[src/rtl/miner_pkg.sv]
// Shared types and default sizes for the miner datapath blocks.
package miner_pkg;

    localparam int WORD_W    = 32;
    localparam int NUM_WORDS = 8;
    localparam int NONCE_W   = 32;

    typedef logic [WORD_W-1:0] word_t;

    typedef enum logic [2:0] {
        IDLE,
        START,
        WAIT_SHA,
        COMPARE,
        REPORT
    } hv_state_t;

endpackage

[src/rtl/hash_validator_if.sv]
// Handshake bundle between the mining controller, SHA core and hash_validator.
interface hash_validator_if #(
    parameter int NONCE_W = miner_pkg::NONCE_W,
    parameter int HASH_W  = miner_pkg::WORD_W * miner_pkg::NUM_WORDS
);
    logic              newTarget;
    logic [HASH_W-1:0] target_in;
    logic              newMsg;
    logic              beginSHA;
    logic              increment;
    logic              sha_start;
    logic              sha_done;
    logic [HASH_W-1:0] digest;
    logic              complete;
    logic              valid;
    logic              finishedValidating;
    logic              overflow;
    logic [NONCE_W-1:0] nonce;

    modport master (
        output newTarget, target_in, newMsg, beginSHA, increment, sha_done, digest,
        input  sha_start, complete, valid, finishedValidating, overflow, nonce
    );

    modport slave (
        input  newTarget, target_in, newMsg, beginSHA, increment, sha_done, digest,
        output sha_start, complete, valid, finishedValidating, overflow, nonce
    );
endinterface

[src/rtl/nonce_counter.sv]
// Nonce register: clear-to-zero, saturating increment, all-ones overflow flag.
module nonce_counter #(
    parameter int NONCE_W = miner_pkg::NONCE_W
) (
    input  logic               clk,
    input  logic               n_rst,
    input  logic               clear,
    input  logic               increment,
    output logic [NONCE_W-1:0] nonce,
    output logic               overflow
);
    logic [NONCE_W-1:0] count;

    // Clear has priority; once saturated the count holds at all ones.
    always_ff @(posedge clk or negedge n_rst) begin
        if (!n_rst) begin
            count <= '0;
        end else if (clear) begin
            count <= '0;
        end else if (increment && !(&count)) begin
            count <= count + NONCE_W'(1);
        end
    end

    assign nonce    = count;
    assign overflow = &count;
endmodule

[src/rtl/hash_validator.sv]
// Launches the SHA core, captures its digest and compares it MSW-first against the target.
module hash_validator #(
    parameter int WORD_W    = miner_pkg::WORD_W,
    parameter int NUM_WORDS = miner_pkg::NUM_WORDS,
    parameter int NONCE_W   = miner_pkg::NONCE_W
) (
    input logic             clk,
    input logic             n_rst,
    hash_validator_if.slave bus
);
    import miner_pkg::*;

    localparam int HASH_W = WORD_W * NUM_WORDS;
    localparam int IDX_W  = (NUM_WORDS > 1) ? $clog2(NUM_WORDS) : 1;
    localparam logic [IDX_W-1:0] LAST_IDX = IDX_W'(NUM_WORDS - 1);

    hv_state_t          state, state_nxt;
    logic [IDX_W-1:0]   idx, idx_nxt;
    logic [HASH_W-1:0]  target_q, digest_q;
    logic [WORD_W-1:0]  dig_word, tgt_word;
    logic               start_nxt, complete_nxt, valid_nxt, fin_nxt;
    logic               sha_start_q, complete_q, valid_q, fin_q;

    // Word i counts from the most significant end of the big-endian vector.
    function automatic logic [WORD_W-1:0] word_sel(input logic [HASH_W-1:0] vec,
                                                   input logic [IDX_W-1:0]  i);
        int sh;
        sh = (NUM_WORDS - 1 - int'(i)) * WORD_W;
        return WORD_W'(vec >> sh);
    endfunction

    always_ff @(posedge clk or negedge n_rst) begin
        if (!n_rst) begin
            state       <= IDLE;
            idx         <= '0;
            sha_start_q <= 1'b0;
            complete_q  <= 1'b0;
            valid_q     <= 1'b0;
            fin_q       <= 1'b0;
        end else begin
            state       <= state_nxt;
            idx         <= idx_nxt;
            sha_start_q <= start_nxt;
            complete_q  <= complete_nxt;
            valid_q     <= valid_nxt;
            fin_q       <= fin_nxt;
        end
    end

    always_comb begin
        state_nxt    = state;
        idx_nxt      = idx;
        start_nxt    = 1'b0;
        complete_nxt = 1'b0;
        valid_nxt    = 1'b0;
        fin_nxt      = 1'b0;
        dig_word     = word_sel(digest_q, idx);
        tgt_word     = word_sel(target_q, idx);
        case (state)
            IDLE: begin
                if (bus.beginSHA) begin
                    state_nxt = START;
                    start_nxt = 1'b1;
                end
            end
            START: state_nxt = WAIT_SHA;
            WAIT_SHA: begin
                if (bus.sha_done) begin
                    state_nxt    = COMPARE;
                    idx_nxt      = '0;
                    complete_nxt = 1'b1;
                end
            end
            COMPARE: begin
                // A digest equal to the target in every word is not a win.
                if (dig_word < tgt_word) begin
                    state_nxt = REPORT;
                    valid_nxt = 1'b1;
                end else if (dig_word > tgt_word || idx == LAST_IDX) begin
                    state_nxt = REPORT;
                    fin_nxt   = 1'b1;
                end else begin
                    idx_nxt = idx + IDX_W'(1);
                end
            end
            REPORT:  state_nxt = IDLE;
            default: state_nxt = IDLE;
        endcase
    end

    // Target only changes between attempts; the digest only on a live done strobe.
    always_ff @(posedge clk or negedge n_rst) begin
        if (!n_rst) begin
            target_q <= '0;
            digest_q <= '0;
        end else begin
            if (state == IDLE && bus.newTarget) target_q <= bus.target_in;
            if (state == WAIT_SHA && bus.sha_done) digest_q <= bus.digest;
        end
    end

    nonce_counter #(.NONCE_W(NONCE_W)) u_nonce (
        .clk       (clk),
        .n_rst     (n_rst),
        .clear     (bus.newMsg),
        .increment (bus.increment),
        .nonce     (bus.nonce),
        .overflow  (bus.overflow)
    );

    assign bus.sha_start          = sha_start_q;
    assign bus.complete           = complete_q;
    assign bus.valid              = valid_q;
    assign bus.finishedValidating = fin_q;
endmodule

[src/flat_wrapper.sv]
// flat-port wrapper written by rule: the top's interface ports become plain ports
module hash_validator_flat import miner_pkg::*;
#(
    parameter int WORD_W    = miner_pkg::WORD_W,
    parameter int NUM_WORDS = miner_pkg::NUM_WORDS,
    parameter int NONCE_W   = miner_pkg::NONCE_W
)
  (clk, n_rst, bus_newTarget, bus_target_in, bus_newMsg, bus_beginSHA, bus_increment, bus_sha_done, bus_digest, bus_sha_start, bus_complete, bus_valid, bus_finishedValidating, bus_overflow, bus_nonce);
  hash_validator_if #(.NONCE_W(NONCE_W), .HASH_W(256)) bus_i ();
  input logic clk;
  input logic n_rst;
  input wire logic [$bits(bus_i.newTarget)-1:0] bus_newTarget;
  input wire logic [$bits(bus_i.target_in)-1:0] bus_target_in;
  input wire logic [$bits(bus_i.newMsg)-1:0] bus_newMsg;
  input wire logic [$bits(bus_i.beginSHA)-1:0] bus_beginSHA;
  input wire logic [$bits(bus_i.increment)-1:0] bus_increment;
  input wire logic [$bits(bus_i.sha_done)-1:0] bus_sha_done;
  input wire logic [$bits(bus_i.digest)-1:0] bus_digest;
  output wire logic [$bits(bus_i.sha_start)-1:0] bus_sha_start;
  output wire logic [$bits(bus_i.complete)-1:0] bus_complete;
  output wire logic [$bits(bus_i.valid)-1:0] bus_valid;
  output wire logic [$bits(bus_i.finishedValidating)-1:0] bus_finishedValidating;
  output wire logic [$bits(bus_i.overflow)-1:0] bus_overflow;
  output wire logic [$bits(bus_i.nonce)-1:0] bus_nonce;
  assign bus_i.newTarget = bus_newTarget;
  assign bus_i.target_in = bus_target_in;
  assign bus_i.newMsg = bus_newMsg;
  assign bus_i.beginSHA = bus_beginSHA;
  assign bus_i.increment = bus_increment;
  assign bus_i.sha_done = bus_sha_done;
  assign bus_i.digest = bus_digest;
  assign bus_sha_start = bus_i.sha_start;
  assign bus_complete = bus_i.complete;
  assign bus_valid = bus_i.valid;
  assign bus_finishedValidating = bus_i.finishedValidating;
  assign bus_overflow = bus_i.overflow;
  assign bus_nonce = bus_i.nonce;
  hash_validator #(.WORD_W(WORD_W), .NUM_WORDS(NUM_WORDS), .NONCE_W(NONCE_W)) u_core (.clk(clk), .n_rst(n_rst), .bus(bus_i));
endmodule
[config.mk]
export PLATFORM = asap7
export DESIGN_NAME = hash_validator_flat
export DESIGN_NICKNAME = d
export VERILOG_FILES = /design/src/rtl/miner_pkg.sv /design/src/rtl/hash_validator_if.sv /design/src/rtl/nonce_counter.sv /design/src/rtl/hash_validator.sv /design/src/flat_wrapper.sv
export SDC_FILE = /design/constraint.sdc
export NUM_CORES = 1
export LEC_CHECK = 0
export BUFFER_PORTS_ARGS = -buffer_cell BUFx2_ASAP7_75t_R
export CORE_ASPECT_RATIO = 0.9
export CORE_MARGIN = 1
export CORE_UTILIZATION = 32
export CORNER = WC
export DETAILED_ROUTE_END_ITERATION = 8
export GPL_ROUTABILITY_DRIVEN = 0
export PLACE_DENSITY = 0.63
export SLEW_MARGIN = 25
export SYNTH_ARGS = -nofsm -noshare
export SYNTH_HDL_FRONTEND = slang
export SYNTH_HIERARCHICAL = 1
export SYNTH_MINIMUM_KEEP_SIZE = 0
export SYNTH_SLANG_ARGS = --single-unit
[constraint.sdc]
# times in ps, capacitances in fF
create_clock -name clk -period 1400 [get_ports clk]
set_clock_uncertainty 10 [all_clocks]
set_input_delay 140 -clock clk [delete_from_list [all_inputs] [get_ports clk]]
set_output_delay 140 -clock clk [all_outputs]
set_load 2 [all_outputs]
==> flow_metrics.env, run 1 <==
export IMPL_outcome="finished clean"
export IMPL_min_period_ps=1052
export IMPL_grt_usage_pct=10.6
export IMPL_slew_headroom_pct=19.0
export IMPL_htreeDepth=2
export IMPL_io_pin_count=556
export IMPL_post_route_period_util_pct=75.1
export IMPL_r2r_cells=12
export IMPL_crit_fanout=88
export IMPL_die_area_um2=1490
export IMPL_viasPerCell=7.51
export IMPL_p_per_area_nw_per_um2=3390
export IMPL_die_height_um=36.7
export IMPL_synthXorXnorAreaFrac_pct=0.713
export IMPL_rsz0062_at_grt="no"
export IMPL_instances_no_fill=4295
export IMPL_fp_dieW_um=40.5
export IMPL_synth_compound_area_share_pct=23.0
export IMPL_portBuffers=555
export IMPL_gr_total_overflow=0
export IMPL_critPathKind="register to register"
export IMPL_grt_pass1_vias=28417
export IMPL_placementRows=128
export IMPL_clk_pin_slew_ps=22
export IMPL_cts_setup_buffers=0
export IMPL_min_from="bus_beginSHA"
export IMPL_first_pass_iters=4
export IMPL_worstReg2RegStart="u_core/idx[1]"
export IMPL_crit_top_cell="OR5x1"
export IMPL_p_seq_share_pct=42.3
export IMPL_setup_viol=0
export IMPL_p_leak_nw=4880
export IMPL_comb_power_share_pct=40.6
export IMPL_synthArstFlopShare_pct=100
export IMPL_dp_hpwl_um=10100
export IMPL_clk_path_buf_depth=3
export IMPL_core_area_um2=1330
export IMPL_max_slew_worst_pin_slew_ps=259
export IMPL_grt_first_pass_wirelength_um=18900
export IMPL_crit_path_top_delay_cell="DFFASRHQNx1"
export IMPL_syn_area_per_cell_um2=0.145
export IMPL_drtAntennaViolNets=0
export IMPL_fmax_ghz=0.951
export IMPL_max_cap_viol_count=0
export IMPL_cp_end_kind="register"
export IMPL_hp_class="input pin to register"
export IMPL_synth_seq_cells=554
export IMPL_routed_via_count=32257
export IMPL_cp_arrival_ps=1156
export IMPL_whs_path_depth=2
export IMPL_hold_viol=0
export IMPL_switching_power_mw=0.603
export IMPL_netlist_instances=2956
export IMPL_nNetsFinal=4466
export IMPL_yosysWarnings=34
export IMPL_r2r_slack_ps=348
export IMPL_slew_viol_final=0
export IMPL_swShare_pct=34.8
export IMPL_cts_num_sinks=554
export IMPL_synth_distinct_cells=42
export IMPL_crit_required_ps=1504
export IMPL_slowest_delay_ps=136
export IMPL_final_cell_mix="AO21x1, BUFx2, DFFASRHQNx1, TIEHIx1, NOR2x1"
export IMPL_ys_seq_area_share_pct=49.1
export IMPL_hold_buffers=0
export IMPL_syn_area_um2=427
export IMPL_diodes=0
export IMPL_cts_resized=0
export IMPL_yosys_area_share_simple_pct=20.3
export IMPL_clk_latency_ps=140
export IMPL_fin_setup_tns_ps=0
export IMPL_ir_drop_mv=0.992
export IMPL_cts_tree="built"
export IMPL_wirelength_um=13600
export IMPL_fillers=6521
export IMPL_internal_power_mw=1.13
export IMPL_drc=0
export IMPL_multiInputGateArea_um2=190
export IMPL_start_kind="register"
export IMPL_area_growth_pct=19.6
export IMPL_path_cells="BUFx5 -> BUFx6f -> NAND2x1 -> OA211x2 -> OR3x1 -> AND4x1 -> OR5x1 -> OR4x1 -> OR5x1 -> NOR3x1 -> AND5x1 -> AO21x2"
export IMPL_synth_comb_area_leader="compound AO/OA/AOI/OAI gates"
export IMPL_drt_iter0_markers=988
export IMPL_clockRootBuffer="BUFx8"
export IMPL_grt_max_degree=89
export IMPL_final_common_cell="AO21x1"
export IMPL_seqCellArea_um2=210
export IMPL_synth_adder_area_share_pct=0.276
export IMPL_p_clk_share_pct=17.1
export IMPL_rr_endpoint="u_core/idx[2]"
export IMPL_drive_gt1_share_pct=29.1
export IMPL_cts_buffers=36
export IMPL_synth_flop_cell="DFFASRHQNx1"
export IMPL_wl_per_cell_um=3.16
export IMPL_dp_cells=4204
export IMPL_start_util_pct=32.2
export IMPL_whs_endpoint="u_core/bus.sha_start"
-- flip-flops by register name, indices dropped and copies added (netlist names) --
signal and count:
u_core/target_q 256, u_core/bus.complete 1, u_core/state 3, u_core/digest_q 256
u_core/idx 3, u_core/u_nonce/nonce 32, u_core/bus.finishedValidating 1, u_core/bus.valid 1
u_core/bus.sha_start 1
-- power groups by stage --
stage	combinational, mW	sequential (mW)	clock (mW)
3_3_place_gp	0.679	0.740	0
2_1_floorplan	0.593	0.712	0
6_report	0.705	0.733	0.297
3_5_place_dp	0.686	0.738	0
5_1_grt	0.738	0.742	0.312
4_1_cts	0.689	0.733	0.300
-- cell families (layout without fill, tap and decap cells) --
kind of cell               after synthesis  in the layout
and+or+nand+nor                        980            980
AOI/OAI and AO/OA                      932            932
DFF                                    554            554
buffers and inverters                  460            926
xor gates and xnor gates                19             19
adders and majority gates                9              9
other                                    2            554
-- worst max path at each step --
| stage | start | slack, ps | cells past startpoint | endpoint |
|---|---|---|---|---|
| finish | u_core/idx[1] | 348 | 12 | u_core/idx[2] |
| global route | u_core/idx[1] | 337 | 12 | u_core/idx[2] |
| CTS | u_core/idx[1] | 385 | 12 | u_core/idx[2] |
| detailed placement | u_core/idx[1] | 383 | 12 | u_core/idx[2] |
| global placement | u_core/idx[1] | 386 | 12 | u_core/idx[2] |
| floorplan | u_core/idx[0] | 645 | 12 | u_core/state[1] |
-- stage by stage --
| stage | total power [mW] | area [um2] | utilization [%] | setup slack [ps] | hold slack [ps] |
|---|---|---|---|---|---|
| 2_1_floorplan | 1.30 | 451 | - | 645 | 75.9 |
| 3_3_place_gp | 1.42 | 488 | 36.8 | 386 | 80.4 |
| 3_5_place_dp | 1.42 | 489 | 36.8 | 383 | 82.2 |
| 4_1_cts | 1.72 | 504 | 37.9 | 385 | 4.22 |
| 5_1_grt | 1.79 | 511 | 38.5 | 337 | 3.70 |
| 6_report | 1.73 | 511 | 38.5 | 348 | 17.8 |
-- worst max-delay path: cells and delay by family, from the launching register on --
kind                   cells  cell delay, ps
and+or+nand+nor            8             489
buffers and inverters      2             245
DFF                        1             136
AOI/OAI and AO/OA          2              87
-- synth_stat cells (2+ instances only) --
library cell	count	share of area, %
AO211x2	20	1.1
DFFASRHQNx1	554	49
BUFx3	27	0.55
NOR2x1	430	8.8
NOR3x1	3	0.11
AND4x1	9	0.21
OR3x1	59	1.2
OA21x2	35	0.84
OA221x2	2	0.11
OAI21x1	30	0.82
INVx1	238	2.4
NAND2x1	235	4.8
AO22x1	2	0.061
AOI21x1	19	0.52
MAJx2	9	0.28
OAI22x1	3	0.10
AND5x1	2	0.055
AO21x1	571	12
OA211x2	172	4.7
BUFx4f	2	0.055
AOI22x1	5	0.17
AND2x2	157	3.2
OA31x2	4	0.20
AO33x2	13	0.44
BUFx2	186	3.2
AOI211x1	34	1.4
BUFx6f	6	0.20
OR2x2	29	0.59
OR4x1	25	0.60
XNOR2x2	19	0.71
AND3x1	19	0.39
AOI221x1	11	0.53
AO221x1	7	0.24
OR5x1	10	0.27
TIEHIx1	2	0.020
-- layout make-up --
class | instances | share of cell area (%)
Inverter | 238 | 2.07
Multi-Input combinational cell | 1940 | 37.1
Clock buffer | 46 | 2.46
Sequential cell | 554 | 41.1
Timing Repair Buffer | 623 | 10.3
Tap cell | 321 | 1.83
Clock inverter | 19 | 0.342
Tie cell | 554 | 4.74
-- metal layers --
metal / up-vias / routed length [um] / global-route usage [%]
M4: 477 / 1380 / 3.30
M1: 11312 / - / -
M3: 2236 / 6520 / 21.4
M5: 2 / 768 / 3.67
M2: 18230 / 4920 / 23.6
M6: 0 / 0 / 0
M7: - / 0 / 0
(Power assumes the default switching activity.)
==> run 2, diff against run 1 <==
Settings changed: ABC_AREA set to 1, PLACE_DENSITY 0.63 to 0.64.
Clock period 1400 ps to 929 ps, I/O delays scaled along.
==> run 2 against run 1 <==
Effect of this change: register-to-register slack got worse by 310 ps; clock power is 55% higher; final area increased by 27%; via count grew 21%; hold slack got worse by 8.1 ps; combinational power increased to 3.3 times the previous value; cell count increased by 39%; critical path type unchanged.
==> flow_metrics.env, run 2 <==
export IMPL_outcome="finished clean"
export IMPL_routed_via_count=39142
export IMPL_cp_end_kind="register"
export IMPL_yosysWarnings=34
export IMPL_synth_commonest_cells="NOR2x1, DFFASRHQNx1, NAND2x1"
export IMPL_slew_viol_final=0
export IMPL_rsz0062_at_grt="no"
export IMPL_io_pin_count=556
export IMPL_r2r_slack_ps=41
export IMPL_cts_buffers=37
export IMPL_grt_pass1_vias=37220
export IMPL_syn_area_um2=494
export IMPL_max_slew_worst_pin_slew_ps=229
export IMPL_drt_iter0_markers=750
export IMPL_p_per_area_nw_per_um2=6050
export IMPL_drtAntennaViolNets=0
export IMPL_crit_path_start="u_core/idx[1]"
export IMPL_worstReg2RegStart="u_core/idx[1]"
export IMPL_post_route_period_util_pct=95.6
export IMPL_synthArstFlopShare_pct=100
export IMPL_cts_setup_buffers=0
export IMPL_cp_arrival_ps=991
export IMPL_wl_per_cell_um=2.32
export IMPL_wirelength_um=13900
export IMPL_setup_viol=0
export IMPL_slew_headroom_pct=28.4
export IMPL_cp_buffers_inverters=5
export IMPL_crit_top_cell="NOR2x1"
export IMPL_hold_viol=0
export IMPL_start_kind="register"
export IMPL_final_common_cell="BUFx2"
export IMPL_seqCellArea_um2=210
export IMPL_core_area_um2=1530
export IMPL_ys_seq_area_share_pct=42.5
export IMPL_synth_distinct_cells=34
export IMPL_htreeDepth=2
export IMPL_drc=0
export IMPL_synth_top_cell_area_share_pct=42.5
export IMPL_cts_tree="built"
export IMPL_crit_required_ps=1032
export IMPL_multiInputGateArea_um2=248
export IMPL_whs_path_depth=3
export IMPL_whs_ps=9.74
export IMPL_dp_hpwl_um=9870
export IMPL_clk_path_buf_depth=3
export IMPL_die_height_um=39.3
export IMPL_syn_area_per_cell_um2=0.139
export IMPL_synth_most_common_cell="NOR2x1"
export IMPL_crit_family="simple AND/OR/NAND/NOR gates"
export IMPL_final_cell_mix="BUFx2, NOR2x1, DFFASRHQNx1, TIEHIx1, NAND2x1"
export IMPL_viasPerCell=6.55
export IMPL_whs_endpoint="u_core/bus.sha_start"
export IMPL_instances_no_fill=5979
export IMPL_dp_cells=4876
export IMPL_crit_fanout=25
export IMPL_die_area_um2=1710
export IMPL_p_leak_nw=6170
export IMPL_ir_drop_mv=2.79
export IMPL_crit_path_top_delay_cell="DFFASRHQNx1"
export IMPL_setup_slack_ps=40.5
export IMPL_placementRows=137
export IMPL_min_from="bus_beginSHA"
export IMPL_start_util_pct=32.3
export IMPL_dp_slack_ps=43.5
export IMPL_final_cell_area_um2=648
export IMPL_grt_max_degree=95
export IMPL_path_cells="BUFx6f -> BUFx6f -> BUFx3 -> NOR2x1 -> OAI21x1 -> AOI21x1 -> NOR2x1 -> XNOR2x2 -> NAND2x2 -> NOR2x1 -> NAND2x2 -> INVx2 -> NAND2x1 -> NOR2x1 -> INVx2 -> AOI21x1 -> OAI21x1 -> NOR2x1 -> NOR2x1"
export IMPL_fillers=7174
export IMPL_cts_num_sinks=554
export IMPL_clk_latency_ps=144
export IMPL_critPathKind="register to register"
export IMPL_finalPower_mw=3.92
export IMPL_min_period_ps=888
export IMPL_first_pass_iters=4
export IMPL_r2r_cells=19
export IMPL_crit_cells=19
export IMPL_netlist_top_cells_area="DFFASRHQNx1, NOR2x1, NAND2x1, OAI21x1, OA21x2"
export IMPL_grt_usage_pct=9.57
export IMPL_hp_class="input pin to register"
export IMPL_netlist_instances=3567
export IMPL_final_util_pct=42.4
export IMPL_max_cap_viol_count=0
export IMPL_grt_first_pass_wirelength_um=20600
export IMPL_gr_total_overflow=0
export IMPL_diodes=0
export IMPL_synth_flop_cell="DFFASRHQNx1"
export IMPL_synth_seq_cells=554
export IMPL_fin_setup_tns_ps=0
export IMPL_fmax_ghz=1.13
export IMPL_yosysTopAreaCell="DFFASRHQNx1"
export IMPL_clk_pin_slew_ps=24
export IMPL_nNetsFinal=6130
export IMPL_fp_dieW_um=43.4
export IMPL_portBuffers=555
export IMPL_place_area_um2=554
export IMPL_slowest_delay_ps=147
export IMPL_drive_gt1_share_pct=38.2
export IMPL_rr_endpoint="u_core/idx[1]"
export IMPL_clockRootBuffer="BUFx8"
export IMPL_area_growth_pct=31.2
run 2: cell count changes after synthesis, moves of 52 or more:
cell / change
AND2x2: -133
AO21x1: -314
AOI21x1: +207
BUFx2: -59
NAND2x1: +260
NOR2x1: +325
OA211x2: -171
OA21x2: +232
OAI21x1: +273
OR3x1: -52
run 2: cell families (layout without fill, tap and decap cells):
| group | Yosys count | in the layout | share of synthesized area (%) |
|---|---|---|---|
| XOR/XNOR | 47 | 47 | 1.54 |
| AO/OA/AOI/OAI | 1080 | 1080 | 23.3 |
| buffers and inverters | 500 | 2017 | 7.40 |
| AND/OR/NAND/NOR | 1384 | 1384 | 25.2 |
| other | 2 | 554 | 0.0177 |
| flip-flops | 554 | 554 | 42.5 |
run 2: power by group:
| group | total, mW | internal [mW] | switching [mW] |
|---|---|---|---|
| clock | 0.461 | 0.246 | 0.215 |
| combinational | 2.31 | 1.01 | 1.29 |
| sequential | 1.16 | 0.931 | 0.223 |
| total | 3.92 | 2.19 | 1.73 |
run 2: worst max-delay path by stage:
stage                          endpoint  slack, ps
after global placement    u_core/idx[1]         52
after CTS                 u_core/idx[1]         43
final                     u_core/idx[1]         41
after global routing      u_core/idx[1]          8
after detailed placement  u_core/idx[1]         43
after floorplan           u_core/idx[0]        255
run 2: what timing repair did:
| item | 4_1_cts | 5_1_grt |
|---|---|---|
| resized for setup | 0 | 0 |
| hold buffers | 990 | 36 |
| endpoints found under the hold margin | 566 | 23 |
run 2: routing by layer:
| layer | wire length, um | global-route usage [%] |
|---|---|---|
| M6 | 0 | 0 |
| M3 | 7360 | 21.3 |
| M2 | 4930 | 20.7 |
| M7 | 0 | 0 |
| M5 | 640 | 2.73 |
| M4 | 938 | 1.65 |
run 2: final cells by class:
| cell class | count | area share [%] |
|---|---|---|
| multi-input combinational | 2511 | 38.2 |
| sequential | 554 | 32.4 |
| timing repair buffer | 1682 | 19.9 |
| tie | 554 | 3.74 |
| clock buffer | 53 | 2.11 |
| inverter | 271 | 1.91 |
| tap | 343 | 1.54 |
| clock inverter | 11 | 0.256 |
run 2: worst reg2reg max path: stages, from the launching register on:
cell         delay (ps)
DFFASRHQNx1         147
BUFx6f               68
BUFx6f               58
BUFx3                89
NOR2x1               41
OAI21x1              42
AOI21x1              25
NOR2x1               33
XNOR2x2              64
NAND2x2              23
NOR2x1               32
NAND2x2              35
INVx2                20
NAND2x1              23
NOR2x1               27
INVx2                22
AOI21x1              19
OAI21x1              37
NOR2x1               29
NOR2x1               19
==> run 3, diff against run 2 <==
Settings changed: CORE_UTILIZATION 32 to 45, PLACE_DENSITY 0.64 to 0.8.
==> run 3 against run 2 <==
Effect of this change: clock power down 4%; sequential share of layout area up 0.78 points; largest cell class unchanged; hold slack got worse by 0.20 ps; cell count down 4.0%; largest power group unchanged.
==> flow_metrics.env, run 3 (synthesis gave the netlist of run 2 again) <==
export IMPL_cp_end_kind="register"
export IMPL_cts_tree="built"
export IMPL_dp_cells=4816
export IMPL_internal_power_mw=2.17
export IMPL_routed_via_count=39984
export IMPL_place_area_um2=552
export IMPL_die_area_um2=1230
export IMPL_p_seq_share_pct=29.7
export IMPL_crit_path_top_delay_cell="DFFASRHQNx1"
export IMPL_switching_power_mw=1.74
export IMPL_core_area_um2=1090
export IMPL_setup_viol=0
export IMPL_r2r_slack_ps=29
export IMPL_start_util_pct=45.2
export IMPL_final_cell_area_um2=633
export IMPL_dp_slack_ps=41.8
export IMPL_clk_latency_ps=137
export IMPL_fin_setup_tns_ps=0
export IMPL_htreeDepth=2
export IMPL_p_per_area_nw_per_um2=6190
export IMPL_clk_path_buf_depth=3
export IMPL_cts_buffers=35
export IMPL_slew_headroom_pct=26.5
export IMPL_instances_no_fill=5739
export IMPL_viasPerCell=6.97
export IMPL_swShare_pct=44.4
export IMPL_dp_hpwl_um=9340
export IMPL_hp_class="input pin to register"
export IMPL_clk_pin_slew_ps=24
export IMPL_outcome="finished clean"
export IMPL_drtAntennaViolNets=0
export IMPL_diodes=0
export IMPL_fillers=4819
export IMPL_drt_iter0_markers=884
export IMPL_placementRows=116
export IMPL_whs_ps=9.55
export IMPL_cp_arrival_ps=985
export IMPL_p_leak_nw=5980
export IMPL_final_common_cell="BUFx2"
export IMPL_gr_total_overflow=0
export IMPL_p_clk_share_pct=11.3
export IMPL_critPathKind="register to register"
export IMPL_crit_required_ps=1014
export IMPL_rsz0062_at_grt="no"
export IMPL_io_pin_count=556
export IMPL_cp_buffers_inverters=3
export IMPL_final_util_pct=58.0
export IMPL_hold_viol=0
export IMPL_drc=0
export IMPL_post_route_period_util_pct=96.9
export IMPL_min_period_ps=900
export IMPL_final_cell_mix="BUFx2, NOR2x1, DFFASRHQNx1, TIEHIx1, NAND2x1"
export IMPL_cts_num_sinks=554
export IMPL_setup_slack_ps=29.0
export IMPL_wirelength_um=14000
export IMPL_clockRootBuffer="BUFx8"
export IMPL_area_growth_pct=28.1
export IMPL_finalPower_mw=3.92
export IMPL_slew_viol_final=0
export IMPL_max_cap_viol_count=0
export IMPL_crit_family="simple AND/OR/NAND/NOR gates"
export IMPL_grt_max_degree=94
export IMPL_max_slew_worst_pin_slew_ps=235
export IMPL_crit_fanout=44
export IMPL_wl_per_cell_um=2.44
export IMPL_fp_dieW_um=36.9
export IMPL_grt_pass1_vias=36625
export IMPL_die_height_um=33.4
export IMPL_grt_usage_pct=13.1
export IMPL_ir_drop_mv=2.62
export IMPL_comb_power_share_pct=59.0
export IMPL_slowest_delay_ps=154
export IMPL_nNetsFinal=5944
export IMPL_portBuffers=555
export IMPL_start_kind="register"
export IMPL_fmax_ghz=1.11
export IMPL_drive_gt1_share_pct=36.0
export IMPL_path_cells="BUFx6f -> BUFx6f -> OR2x2 -> AOI21x1 -> OAI21x1 -> NAND2x1 -> XOR2x2 -> AND2x2 -> NAND2x1 -> NOR2x1 -> NAND2x2 -> INVx2 -> AOI21x1 -> AOI21x1 -> OAI21x1 -> NOR2x1 -> NOR2x1"
export IMPL_grt_first_pass_wirelength_um=20500
export IMPL_first_pass_iters=4
run 3: worst paths after layout:
kind | start | to | depth (start not counted)
min in group asynchronous | n_rst | u_core/target_q[51] | 4
setup reg to reg | u_core/idx[1] | u_core/idx[0] | 17
max in group asynchronous | n_rst | u_core/digest_q[103] | 7
setup / recovery | u_core/idx[1] | u_core/idx[0] | 17
hold / removal | bus_target_in[179] | u_core/target_q[179] | 3
hold reg to reg | u_core/target_q[49] | u_core/target_q[49] | 2
run 3: what timing repair did:
item | in CTS | in global routing
hold endpoints to repair | 579 | 72
hold buffers | 773 | 72
setup buffers | 0 | 1
endpoints found under the setup margin | 0 | 3
run 3: cell type report:
class | instances | area, um2 | share of cell area (%)
multi-input combinational | 2511 | 248 | 39.1
inverter | 271 | 12.4 | 1.95
sequential | 554 | 210 | 33.2
clock buffer | 51 | 13.2 | 2.08
tie | 554 | 24.2 | 3.83
clock inverter | 9 | 1.36 | 0.214
tap | 291 | 8.49 | 1.34
timing repair buffer | 1498 | 116 | 18.3
run 3: worst min-delay path, cell delays in order:
cell    delay (ps)
BUFx2           23
BUFx2           27
OA21x2          34
run 3: power groups by stage:
stage               combinational, mW  sequential (mW)  clock, mW
global route                     2.42             1.18      0.460
detailed placement               2.21             1.17          0
CTS                              2.27             1.16      0.443
floorplan                        2.02             1.13          0
finish                           2.31             1.16      0.443
global placement                 2.19             1.16          0
run 3: metal layers:
metal	routed length, um	vias up	global-route usage (%)
M1	-	14527	-
M2	4660	21734	29.8
M3	7230	3294	28.0
M4	1640	425	3.18
M5	489	4	2.71
M6	0	0	0
M7	0	-	0
